[src/rtl/weight_stream_loader.sv]
// weight_stream_loader: packs a 64-bit AXI-Stream weight feed into ordered 72-bit weight-manager writes (9 beats -> 8 words per group).
module weight_stream_loader #(
  parameter int DEPTH      = 4096,
  parameter int ADDR_WIDTH = $clog2(DEPTH),
  parameter int GRP_WIDTH  = ADDR_WIDTH + 4
) (
  input  logic                 clk,
  input  logic                 rst,
  input  logic                 start,
  input  logic [GRP_WIDTH-1:0] num_groups,
  input  logic [63:0]          s_axis_tdata,
  input  logic                 s_axis_tvalid,
  output logic                 s_axis_tready,
  input  logic                 s_axis_tlast,
  output logic                 wr_en,
  output logic [71:0]          wr_data,
  output logic                 busy,
  output logic                 done,
  output logic                 error
);
  localparam int BW = GRP_WIDTH + 4;
  typedef enum logic [1:0] {IDLE, LOAD, FLUSH, DONE} state_t;
  state_t state, state_n;
  logic [135:0] sbuf, buf_s, buf_n;
  logic [7:0] cnt, cnt_e, cnt_n;
  logic [BW-1:0] beats_left;
  logic emit, hs, last_beat;
  assign emit = cnt >= 8'd72;
  assign cnt_e = emit ? cnt - 8'd72 : cnt;
  assign s_axis_tready = (state == LOAD) && (beats_left != '0) && (cnt_e <= 8'd72);
  assign hs = s_axis_tvalid & s_axis_tready;
  assign last_beat = beats_left == BW'(1);
  assign busy = state != IDLE;
  assign done = state == DONE;
  // the emitted word leaves the bottom while the new beat lands just above the remaining bits
  always_comb begin
    buf_s = emit ? sbuf >> 72 : sbuf;
    buf_n = buf_s;
    if (hs) buf_n[cnt_e +: 64] = s_axis_tdata;
    cnt_n = cnt_e + (hs ? 8'd64 : 8'd0);
  end
  always_comb begin
    state_n = state;
    state_n = state == IDLE  ? (start ? (num_groups != '0 ? LOAD : DONE) : IDLE)
            : state == LOAD  ? (hs && last_beat ? FLUSH : LOAD)
            : state == FLUSH ? (cnt == 8'd0 ? DONE : FLUSH)
            : IDLE;
  end
  always_ff @(posedge clk) begin
    if (rst) begin
      state      <= IDLE;
      sbuf       <= '0;
      cnt        <= '0;
      beats_left <= '0;
      wr_en      <= 1'b0;
      wr_data    <= '0;
      error      <= 1'b0;
    end else begin
      state <= state_n;
      sbuf  <= buf_n;
      cnt   <= cnt_n;
      wr_en <= emit;
      if (emit) wr_data <= sbuf[71:0];
      if (state == IDLE && start) begin
        beats_left <= BW'({num_groups, 3'b000}) + BW'(num_groups);
        error      <= 1'b0;
      end else if (hs) begin
        beats_left <= beats_left - BW'(1);
        if (s_axis_tlast != last_beat) error <= 1'b1;
      end
    end
  end
endmodule

[config.mk]
export PLATFORM = asap7
export DESIGN_NAME = weight_stream_loader
export DESIGN_NICKNAME = d
export VERILOG_FILES = /design/src/rtl/weight_stream_loader.sv
export SDC_FILE = /design/constraint.sdc
export NUM_CORES = 1
export LEC_CHECK = 0
export CAP_MARGIN = 20
export CORE_MARGIN = 2
export CORE_UTILIZATION = 40
export CORNER = BC
export DETAILED_ROUTE_END_ITERATION = 12
export DONT_BUFFER_PORTS = 1
export GPL_TIMING_DRIVEN = 0
export PLACE_DENSITY_LB_ADDON = 0.1
export SLEW_MARGIN = 20
export SYNTH_ARGS = -nofsm -noshare
export SYNTH_HDL_FRONTEND = slang
export SYNTH_SLANG_ARGS = --single-unit
[constraint.sdc]
# times in ps, capacitances in fF
create_clock -name clk -period 310 [get_ports clk]
set_input_delay 93 -clock clk [delete_from_list [all_inputs] [get_ports clk]]
set_output_delay 93 -clock clk [all_outputs]
set_load 0.5 [all_outputs]
Word-level counts from Yosys, hierarchy flattened
Cells that the tools add are included.
- ROM bits: 0
- bits in latches: 0
- register bits after elaboration: 240
- memories kept: 0
- RAM bits: 0
- input bits: 85
- output and inout port bits: 77
- logic and storage cells: 48
- muxes and demuxes: 14
- multiply operators: 0
- reductions and logical operators: 12
- bitwise operators: 1
- divide/modulo/power cells: 0
- $add $sub $neg: 5
- shift-type cells: 2
- eq/ne operators: 5
- order comparisons: 2
- operators by type and width (kind ; number):
    136-bit 2-to-1 mux ; 2
    136-bit bitwise mux ; 1
    64-bit by 10-bit variable shift with 136-bit output (first input constant) ; 1
    64-bit by 10-bit indexed part select with 136-bit output ; 1
    20-bit 2-to-1 mux ; 2
    19-bit by 16-bit adder with 20-bit output ; 1
    20-bit by 1-bit equality test with 1-bit output (second input constant) ; 1
    20-bit nonzero test ; 1
    20-bit by 1-bit subtractor with 20-bit output (second input constant) ; 1
    16-bit nonzero test ; 1
    2-bit 2-to-1 mux ; 6
    8-bit negator with 10-bit output ; 1
    8-bit by 7-bit adder with 8-bit output ; 1
    8-bit by 7-bit greater-or-equal comparator with 1-bit output (second input constant) ; 1
    8-bit by 7-bit less-or-equal comparator with 1-bit output (second input constant) ; 1
    8-bit logical NOT ; 1
    8-bit 2-to-1 mux ; 1
    8-bit by 7-bit subtractor with 8-bit output (second input constant) ; 1
    7-bit 2-to-1 mux ; 1
    2-bit equality test (second input constant) ; 2
    1-bit logical AND ; 4
    2-bit nonzero test ; 2
    2-bit by 1-bit equality test with 1-bit output (second input constant) ; 1
    2-bit logical NOT ; 1
    5 further kinds ; 5

Depth between registers and ports, before layout
Gate-level depths: netlist (run 1).
- depth in word-level cells: 9
- mapped depth: 12
- depth with buffers taken out: 9

Worst setup path before layout (run 1)
No wires, ideal clock.
- path kind: input port to flip-flop
- start: in num_groups[3]
- end: reg beats_left[13]
- path buffers: 1
- required time: 294.8 ps
- data arrival time: 284.2 ps
- library setup time: 15.2 ps
- path slack: 10.6 ps
- cell stages on the path: 10
- cell sequence: BUFx2 AND2x2 FAx1 INVx1 MAJx2 OA21x2 OA31x2 AO21x1 XOR2x2 OA211x2
- word-level cells in the longest chain between the ends: 2
- ends and longest elaborated chain (what ; line ; source):
    start: declaration ; 10 ; input logic [GRP_WIDTH-1:0] num_groups,
    19-bit by 16-bit adder with 20-bit output ; 65 ; beats_left <= BW'({num_groups, 3'b000}) + BW'(num_groups);
    20-bit 2-to-1 mux ; 64 ; if (state == IDLE && start) begin
    end signal: assignment ; 65 ;
    end signal: assignment ; 68 ; beats_left <= beats_left - BW'(1);
    end: declaration ; 26 ; logic [BW-1:0] beats_left;
Every way passes these cells.
A chain may end at the register's enable or synchronous reset.

Final worst setup path (run 1)
- start: reg cnt[6]
- end: reg sbuf[67]
- word-level cells in the longest chain between the ends: 6
- elaborated cells between the ends (all ways): 12
- those cells by class: add/sub (2); order compare (2); shift (2); mux (4); bitwise (1); reduce/logical (1)
- ends and longest elaborated chain (what ; line ; source):
    start: declaration ; 25 ; logic [7:0] cnt, cnt_e, cnt_n;
    start signal: assignment ; 61 ; cnt <= cnt_n;
    8-bit by 7-bit subtractor with 8-bit output or 8-bit by 7-bit greater-or-equal comparator with 1-bit output (tied branches) ; 29, 28 ;
    8-bit 2-to-1 mux ; 29 ; assign cnt_e = emit ? cnt - 8'd72 : cnt;
    8-bit negator with 10-bit output or 8-bit by 7-bit less-or-equal comparator with 1-bit output (tied branches) ; 39, 30 ;
    64-bit by 10-bit indexed part select with 136-bit output, or another cell as far along ; 39 ; if (hs) buf_n[cnt_e +: 64] = s_axis_tdata;
    136-bit bitwise mux or 1-bit bitwise AND (tied branches) ; 39, 31 ;
    136-bit 2-to-1 mux * ; 39 ;
    end signal: assignment ; 60 ; sbuf <= buf_n;
    end: declaration ; 24 ; logic [135:0] sbuf, buf_s, buf_n;
Mark *: on every way between the ends. The rest lies on a longest branch, timed or not.

==> flow_summary.toml, run 1 <==
[route]
vias = 21270
vias_per_cell = 9.834
ant_nets = 0
m2_length_mm = 3.273
wl_m3_mm = 3.984
routed-wl-m4_mm = 1.486
first_pass_iters = 4
wl_per_cell_microns = 4.349
drc = 0
drtIter0Drc = 676
drt-total-wl_mm = 9.406

[floorplanning]
fp.dieArea_sq_um = 816.5
initial_core_util_pct = 40.55
rows = 90
die_h_microns = 28.58
die-width_microns = 28.58
core-area_sq_um = 595.7
num_io_pins = 162

[sta]
setup_viol = 0
finalCritPeriodShare_pct = 99.50
worst_pin_slew_ps = 92.31
fmax_mhz = 3242
period_needed_ps = 308.4
finalHoldViolCount = 0
clock_skew_ps = 6.239
grt_setup_unrepaired = "yes"
slew_headroom_pct = 71.15
slew_viol_final = 0

[power]
p_per_area_mw_per_mm2 = 11570
p_leak_nw = 179.8
ir_drop_mv = 5.641

[clock_tree]
cts_sinks = 237
cts_hold_buf = 0
htree_levels = 1
cts.path.max_buffers = 3
worstSkewPairLatency_ps = 66
cts_tree = "built"
cts_root_buf = "BUFx8"
path_clk_slew_ps = 14
numCtsBuffers = 15

[setup_path]
r2r_setup_slack_ps = 2
r2r_end = "sbuf[67]"
critPathSlowestCell = "DFFHQNx1"
worstRegToRegCells = 11
worst-setup-path-type = "register to register"
cp_data_required_time_ps = 360
cp-end-kind = "register"
cpPeakStageDelay_ps = 40
crit_path_max_fanout = 10
start_kind = "register"
crit_path_cell_trace = "BUFx6f, BUFx6f, AND2x2, AO21x1, AND2x2, BUFx3, BUFx3, AOI221x1, NAND2x1, OAI21x1, OAI22x1"
arrival_ps = 359
rr_startpoint = "cnt[6]"

[place]
dp.cells = 2134
port_buffers = 0
gp_congestion = 0.7351
hpwl_mm = 7.489

[synthesis]
synth_nets = 2040
netlist_instances = 1954
syn_area_per_cell_sq_um = 0.1236
ys_seq_elements = 237
ys_dominant_reg_cell = "DFFHQNx1"
yosysSeqAreaShare_pct = 28.61
synth_warnings = 1
ys_types = 45
async_flop_share_pct = 0
syn_area_sq_um = 241.6

[cells_and_area]
area_growth_syn_to_layout_pct = 4.997
fin_util_pct = 42.58
final_common_cell = "DFFHQNx1"
fillerInstances = 3071
antenna_cells = 0
final_cells = 2163
final_nets = 2064
final_layout_size_suffix_gt1_share_pct = 40.14
final_cell_mix = "DFFHQNx1 (235), OA211x2 (189), BUFx2 (175)"

[job]
max_cap_viol_count = 0

[min_path]
min_from = "sbuf[134]"
min_path_cells = 1
hp-class = "register to register"
holdPathEnd = "sbuf[134]"

[global_routing]
grt_pass1_wl_mm = 12.68
grtUsageTotal_pct = 13.03
grt_max_degree = 24
grt.overflow.total = 0
grt_pass1_vias = 17640

[status]
status = "finished, final reports clean"
[per-layer routing]
metal	vias up	track usage, %	part of all wire (%)
M4	403	6.624	16
M7	-	0	0
M5	24	5.091	6.8
M6	0	0	0.26
M3	2040	23.52	42
M2	11570	28.95	35
M1	7233	-	-
[layout make-up]
class                           count  area, sq um  area share [%]
Buffer                            195        15.15           5.972
Clock inverter                      3       0.5686          0.2242
Clock buffer                       19        5.234           2.064
Inverter                          134        5.876           2.316
Tap cell                          180        5.249           2.069
Multi-Input combinational cell   1387        151.7           59.80
Timing Repair Buffer                8       0.7436          0.2932
Sequential cell                   237        69.14           27.26
[cell families after synthesis]
kind of cell	Yosys count	synth area share, %
simple gates	587	22.07
fa+ha+maj	13	0.7363
buf+inv	330	8.673
flops	237	28.61
compound gates	740	36.79
xor+xnor	47	3.126
[repair_timing]
item / in CTS / in global routing
gates resized for setup: 7 / 7
gates cloned: 0 / 1
setup buffers: 5 / 2
setup endpoints to repair: 1 / 16
pin swaps: 0 / 3
[metrics by stage]
step | area, sq um | hold WS, ps | setup TNS, ps | power (W) | worst slack, ps
2_1_floorplan | 241.6 | 33.97 | 0 | 0.001921 | 10.55
3_3_place_gp | 246.8 | 35.29 | 0 | 0.002036 | 3.100
3_5_place_dp | 246.8 | 35.60 | 0 | 0.002038 | 2.267
4_1_cts | 253.3 | 35.63 | 0 | 0.002926 | 0.2279
5_1_grt | 253.6 | 36.86 | -0.6789 | 0.002990 | -0.6789
6_report | 253.6 | 35.81 | 0 | 0.002934 | 1.555
[critical path, delay by kind of cell, from the launching register on]
kind	cells	cell delay [ps]
buf+inv	4	84
simple gates	3	71
compound gates	4	90
flops	1	40
[power by group]
part	internal [W]	leakage [nW]	switching [W]
logic	0.000349	135	0.000403
clock network	0.000482	5.48	0.000431
registers	0.00123	39.0	0.0000389
[synthesized netlist by cell type (all sizes together), types with 30 or more instances]
cell    number  area share [%]
OA21       109             4.6
XNOR2       30             2.0
AND3       100             3.6
AO32        44             2.1
AND4        47             2.0
AO21       136             4.9
OAI21       58             2.8
OA211      189             9.1
BUF        196             6.2
NOR2        35             1.3
AND2       140             5.1
OAI22       31             1.9
INV        134             2.4
AO221       56             3.4
NAND2      167             6.0
DFFHQN     237              29
OR3         33             1.2
[flip-flops by register name, summed over array words and instances (netlist names)]
register,cells
beats_left,20
wr_data,72
error,1
state,2
wr_en,1
cnt,5
sbuf,136
[worst max-delay path by stage]
stage	start	end	slack, ps
after detailed placement	num_groups[3]	beats_left[11]	2
after global routing	cnt[6]	s_axis_tready	-0.7
after CTS	cnt[6]	s_axis_tready	0.2
after global placement	num_groups[3]	beats_left[11]	3
after floorplan	num_groups[3]	beats_left[13]	11
final	cnt[6]	sbuf[67]	2
No activity file was read; power rests on OpenSTA's default activity.
==> run 2, diff against run 1 <==
==> constraint.sdc (replaced) <==
# times in ps, capacitances in fF
create_clock -name clk -period 350 [get_ports clk]
set_input_delay 105 -clock clk [delete_from_list [all_inputs] [get_ports clk]]
set_output_delay 105 -clock clk [all_outputs]
set_load 0.5 [all_outputs]
==> flow_summary.toml, run 2 (same netlist as run 1, synthesis figures left out) <==
[clock_tree]
numCtsBuffers = 15
cts_hold_buf = 0
cts_sinks = 237
worstSkewPairLatency_ps = 65
path_clk_slew_ps = 13
cts_root_buf = "BUFx8"
htree_levels = 1
cts_tree = "built"
cts.path.max_buffers = 3

[place]
gp_congestion = 0.7351
dp.cells = 2134
hpwl_mm = 7.489
port_buffers = 0

[setup_path]
cp_data_required_time_ps = 245
start_kind = "register"
cp-end-kind = "output pin"
crit_path_max_fanout = 10
worst-setup-path-type = "register to output pin"
arrival_ps = 222
cpPeakStageDelay_ps = 43
worstRegToRegCells = 11
crit_path_cell_trace = "BUFx4f, OA211x2, OA211x2, OA31x2, BUFx4f"
critPathSlowestCell = "DFFHQNx1"

[route]
ant_nets = 0
drc = 0
first_pass_iters = 5
drtIter0Drc = 662
drt-total-wl_mm = 9.371
vias_per_cell = 9.752
wl_per_cell_microns = 4.344
vias = 21030

[cells_and_area]
reg_top3 = "sbuf: 136 flops, wr_data: 72 flops, beats_left: 20 flops"
top_register = "sbuf"
final_nets = 2058
final_cell_mix = "DFFHQNx1 (237), OA211x2 (189), BUFx2 (177)"
final_layout_size_suffix_gt1_share_pct = 39.66
largest_register_ffs = 136
final_common_cell = "DFFHQNx1"
antenna_cells = 0
final_cells = 2157
area_growth_syn_to_layout_pct = 4.623

[sta]
fmax_mhz = 3054
setup_viol = 0
grt_setup_unrepaired = "no"
finalHoldViolCount = 0
clock_skew_ps = 5.555
slew_headroom_pct = 70.29
worst_pin_slew_ps = 95.06
holdWs_ps = 35.77
slew_viol_final = 0
fin_tns_setup_ps = 0
finalCritPeriodShare_pct = 93.54
period_needed_ps = 327.4

[min_path]
hp-class = "register to register"
min_path_cells = 1

[job]
max_cap_viol_count = 0

[global_routing]
grtUsageTotal_pct = 13.01
grt_pass1_vias = 17580
grt_max_degree = 24
grt.overflow.total = 0
grt_pass1_wl_mm = 12.66

[floorplanning]
die-width_microns = 28.58
rows = 90
die_h_microns = 28.58
num_io_pins = 162
fp.dieArea_sq_um = 816.5
core-area_sq_um = 595.7
initial_core_util_pct = 40.55

[status]
status = "finished, final reports clean"

[power]
design_power_total_w = 0.002592
ir_drop_mv = 4.968
p_per_area_mw_per_mm2 = 10260
p_leak_nw = 178.3
## run 2: cell count changes in the layout (fill, tap and decap cells not counted), moves of 2 or more
cell | before | now
DFFHQNx1 | 235 | 237
BUFx3 | 16 | 10
AO221x2 | 2 | 0
AO221x1 | 54 | 56
BUFx2 | 175 | 177
BUFx6f | 10 | 7
DFFHQNx2 | 2 | 0
## run 2: worst max-delay path, delay by kind of cell (launching register included)
| kind | cells | cell delay, ps |
|---|---|---|
| AOI/OAI and AO/OA | 3 | 71 |
| DFF | 1 | 43 |
| buffers and inverters | 2 | 41 |
## run 2: power breakdown
group          internal [W]  switching, W
clock network      0.000427      0.000380
logic              0.000306      0.000354
registers           0.00109     0.0000356
## run 2: worst paths after layout
path                   end  slack, ps  startpoint
max          s_axis_tready         23      cnt[5]
min              sbuf[134]         36   sbuf[134]
max reg2reg       sbuf[68]         28      cnt[6]
min reg2reg      sbuf[134]         36   sbuf[134]
## run 2: metal layers
layer | wire [microns] | vias up | share of wire (%) | global-route usage (%)
M7 | 0 | - | 0 | 0
M6 | 10 | 0 | 0.11 | 0
M5 | 623 | 16 | 6.6 | 4.980
M4 | 1481 | 393 | 16 | 6.638
M3 | 3978 | 2013 | 42 | 23.56
M2 | 3277 | 11390 | 35 | 28.91
M1 | - | 7222 | - | -
## run 2: what timing repair did
item                                    CTS  global route
setup buffers                             0             1
resized for setup                         1             0
endpoints found under the setup margin    1             1
## run 2: area by class of cell
class,count,area [sq um]
plain buffers,196,15.10
clock buffers,19,5.234
clock inverters,3,0.5686
fillers,3080,343.0
inverters,134,5.876
multi-input cells,1387,151.5
flip-flops and latches,237,69.11
well taps,180,5.249
repair buffers,1,0.08748
## run 2: through the flow
step | setup slack (ps) | cell area (sq um) | util, %
floorplan | 38.55 | 241.6 | -
global placement | 31.10 | 246.8 | 41.43
detailed placement | 30.27 | 246.8 | 41.43
CTS | 0.5063 | 252.7 | 42.41
global route | 13.80 | 252.7 | 42.43
finish | 22.59 | 252.7 | 42.43
==> run 3, diff against run 2 <==
--- a/config.mk
+++ b/config.mk
@@ -5,9 +5,10 @@
 export SDC_FILE = /design/constraint.sdc
 export NUM_CORES = 1
 export LEC_CHECK = 0
+export ABC_CLOCK_PERIOD_IN_PS = 350
 export CAP_MARGIN = 20
 export CORE_MARGIN = 2
-export CORE_UTILIZATION = 40
+export CORE_UTILIZATION = 30
 export CORNER = BC
 export DETAILED_ROUTE_END_ITERATION = 12
 export DONT_BUFFER_PORTS = 1
==> flow_summary.toml, run 3 (same netlist as run 1, synthesis figures left out) <==
[status]
status = "finished, final reports clean"

[cells_and_area]
final_nets = 2058
reg_top3 = "sbuf: 136 flops, wr_data: 72 flops, beats_left: 20 flops"
final_cell_mix = "DFFHQNx1 (237), OA211x2 (189), BUFx2 (181)"
area_growth_syn_to_layout_pct = 5.528
top_register = "sbuf"
fillerInstances = 3808
final_layout_size_suffix_gt1_share_pct = 39.72
antenna_cells = 0
largest_register_ffs = 136
final_common_cell = "DFFHQNx1"

[sta]
grt_setup_unrepaired = "no"
clock_skew_ps = 6.742
slew_viol_final = 0
fmax_mhz = 3008
fin_tns_setup_ps = 0
finalHoldViolCount = 0
period_needed_ps = 332.4
worst_pin_slew_ps = 93.29
finalCritPeriodShare_pct = 94.98
slew_headroom_pct = 70.85
setup_viol = 0

[route]
vias = 21280
drt-total-wl_mm = 10.44
vias_per_cell = 9.500
drtIter0Drc = 524
ant_nets = 0
drc = 0
wl_per_cell_microns = 4.661
first_pass_iters = 4

[global_routing]
grt_max_degree = 23
grt.overflow.total = 0
gr-max-usage-layer = "M2"
grtUsagem2_pct = 26.29
grtUsageTotal_pct = 11.41
grt_pass1_wl_mm = 13.79
grtUsagem3_pct = 21.00
grt_pass1_vias = 17530
m4_usage_pct = 4.498

[clock_tree]
cts_sinks = 237
numCtsBuffers = 15
cts_tree = "built"
cts.path.max_buffers = 3
htree_levels = 1
cts_root_buf = "BUFx8"
worstSkewPairLatency_ps = 67
path_clk_slew_ps = 14

[power]
p_leak_nw = 178.3
p_per_area_mw_per_mm2 = 10240
design_power_total_w = 0.002610
ir_drop_mv = 3.984

[setup_path]
cpPeakStageDelay_ps = 44
crit_path_cell_trace = "BUFx4f, OA211x2, OA211x2, OA31x2, BUFx4f"
cp-end-kind = "output pin"
start_kind = "register"
critPathTopFamily = "compound AO/OA/AOI/OAI gates"
worst-setup-path-type = "register to output pin"
arrival_ps = 227
cp_data_required_time_ps = 245
crit_path_max_fanout = 10
crit_buf_inv = 2
critPathSlowestCell = "DFFHQNx1"

[floorplanning]
die_h_microns = 32.38
fp.dieArea_sq_mm = 0.001048
core-area_sq_um = 794.6
num_io_pins = 162
initial_core_util_pct = 30.40
rows = 104
die-width_microns = 32.38

[place]
port_buffers = 0
hpwl_mm = 8.347
gp_congestion = 0.6995

[job]
max_cap_viol_count = 0

[min_path]
hp-class = "register to register"
run 3: changes by cell type in the layout (fill, tap and decap cells not counted):
cell and change:
BUFx2 +4, CKINVDCx6p67 -1, INVx6 -1
run 3: timing repair:
action                                  CTS  global route
gates resized for setup                   1             0
endpoints found under the setup margin    1             0
setup buffers                             1             0
hold buffers                              0             0
run 3: final cells by class:
cell class                      count  area [sq um]  share of cell area (%)
Tap cell                          261         7.611                   2.985
Clock buffer                       23         5.526                   2.168
Buffer                            196         15.10                   5.925
Clock inverter                      1        0.1021                 0.04003
Inverter                          134         5.876                   2.305
Multi-Input combinational cell   1387         151.5                   59.43
Sequential cell                   237         69.11                   27.11
Timing Repair Buffer                1       0.08748                 0.03432
run 3: metrics by stage:
step / instance area [sq um] / cells / utilization (%) / hold WS, ps / setup slack, ps
after CTS: 254.9 / 2240 / 32.08 / 35.87 / 12.75
final: 254.9 / 2240 / 32.08 / 35.79 / 17.57
after floorplan: 241.6 / 1954 / - / 33.97 / 38.55
after global routing: 254.9 / 2240 / 32.08 / 37.25 / 10.05
after global placement: 249.2 / 2215 / 31.36 / 35.57 / 29.39
after detailed placement: 249.2 / 2215 / 31.36 / 35.61 / 28.10
run 3: layer usage:
metal,vias to the layer above,routed length (microns)
M2,11950,4002
M7,-,0
M5,8,664
M6,2,2
M1,7224,-
M3,1771,4497
M4,326,1271
run 3: worst paths after layout:
check / to / cells past startpoint / from / slack [ps]
min: sbuf[128] / 1 / sbuf[128] / 36
max: s_axis_tready / 5 / cnt[5] / 18
max reg2reg: sbuf[64] / 11 / cnt[6] / 28
min reg2reg: sbuf[128] / 1 / sbuf[128] / 36
run 3: report_power, final:
group / switching [W] / total, W / internal [W] / leakage, nW
combinational: 0.000362 / 0.000668 / 0.000306 / 134
sequential: 0.0000360 / 0.00113 / 0.00109 / 38.9
clock: 0.000381 / 0.000817 / 0.000436 / 5.44
total: 0.000779 / 0.00261 / 0.00183 / 178
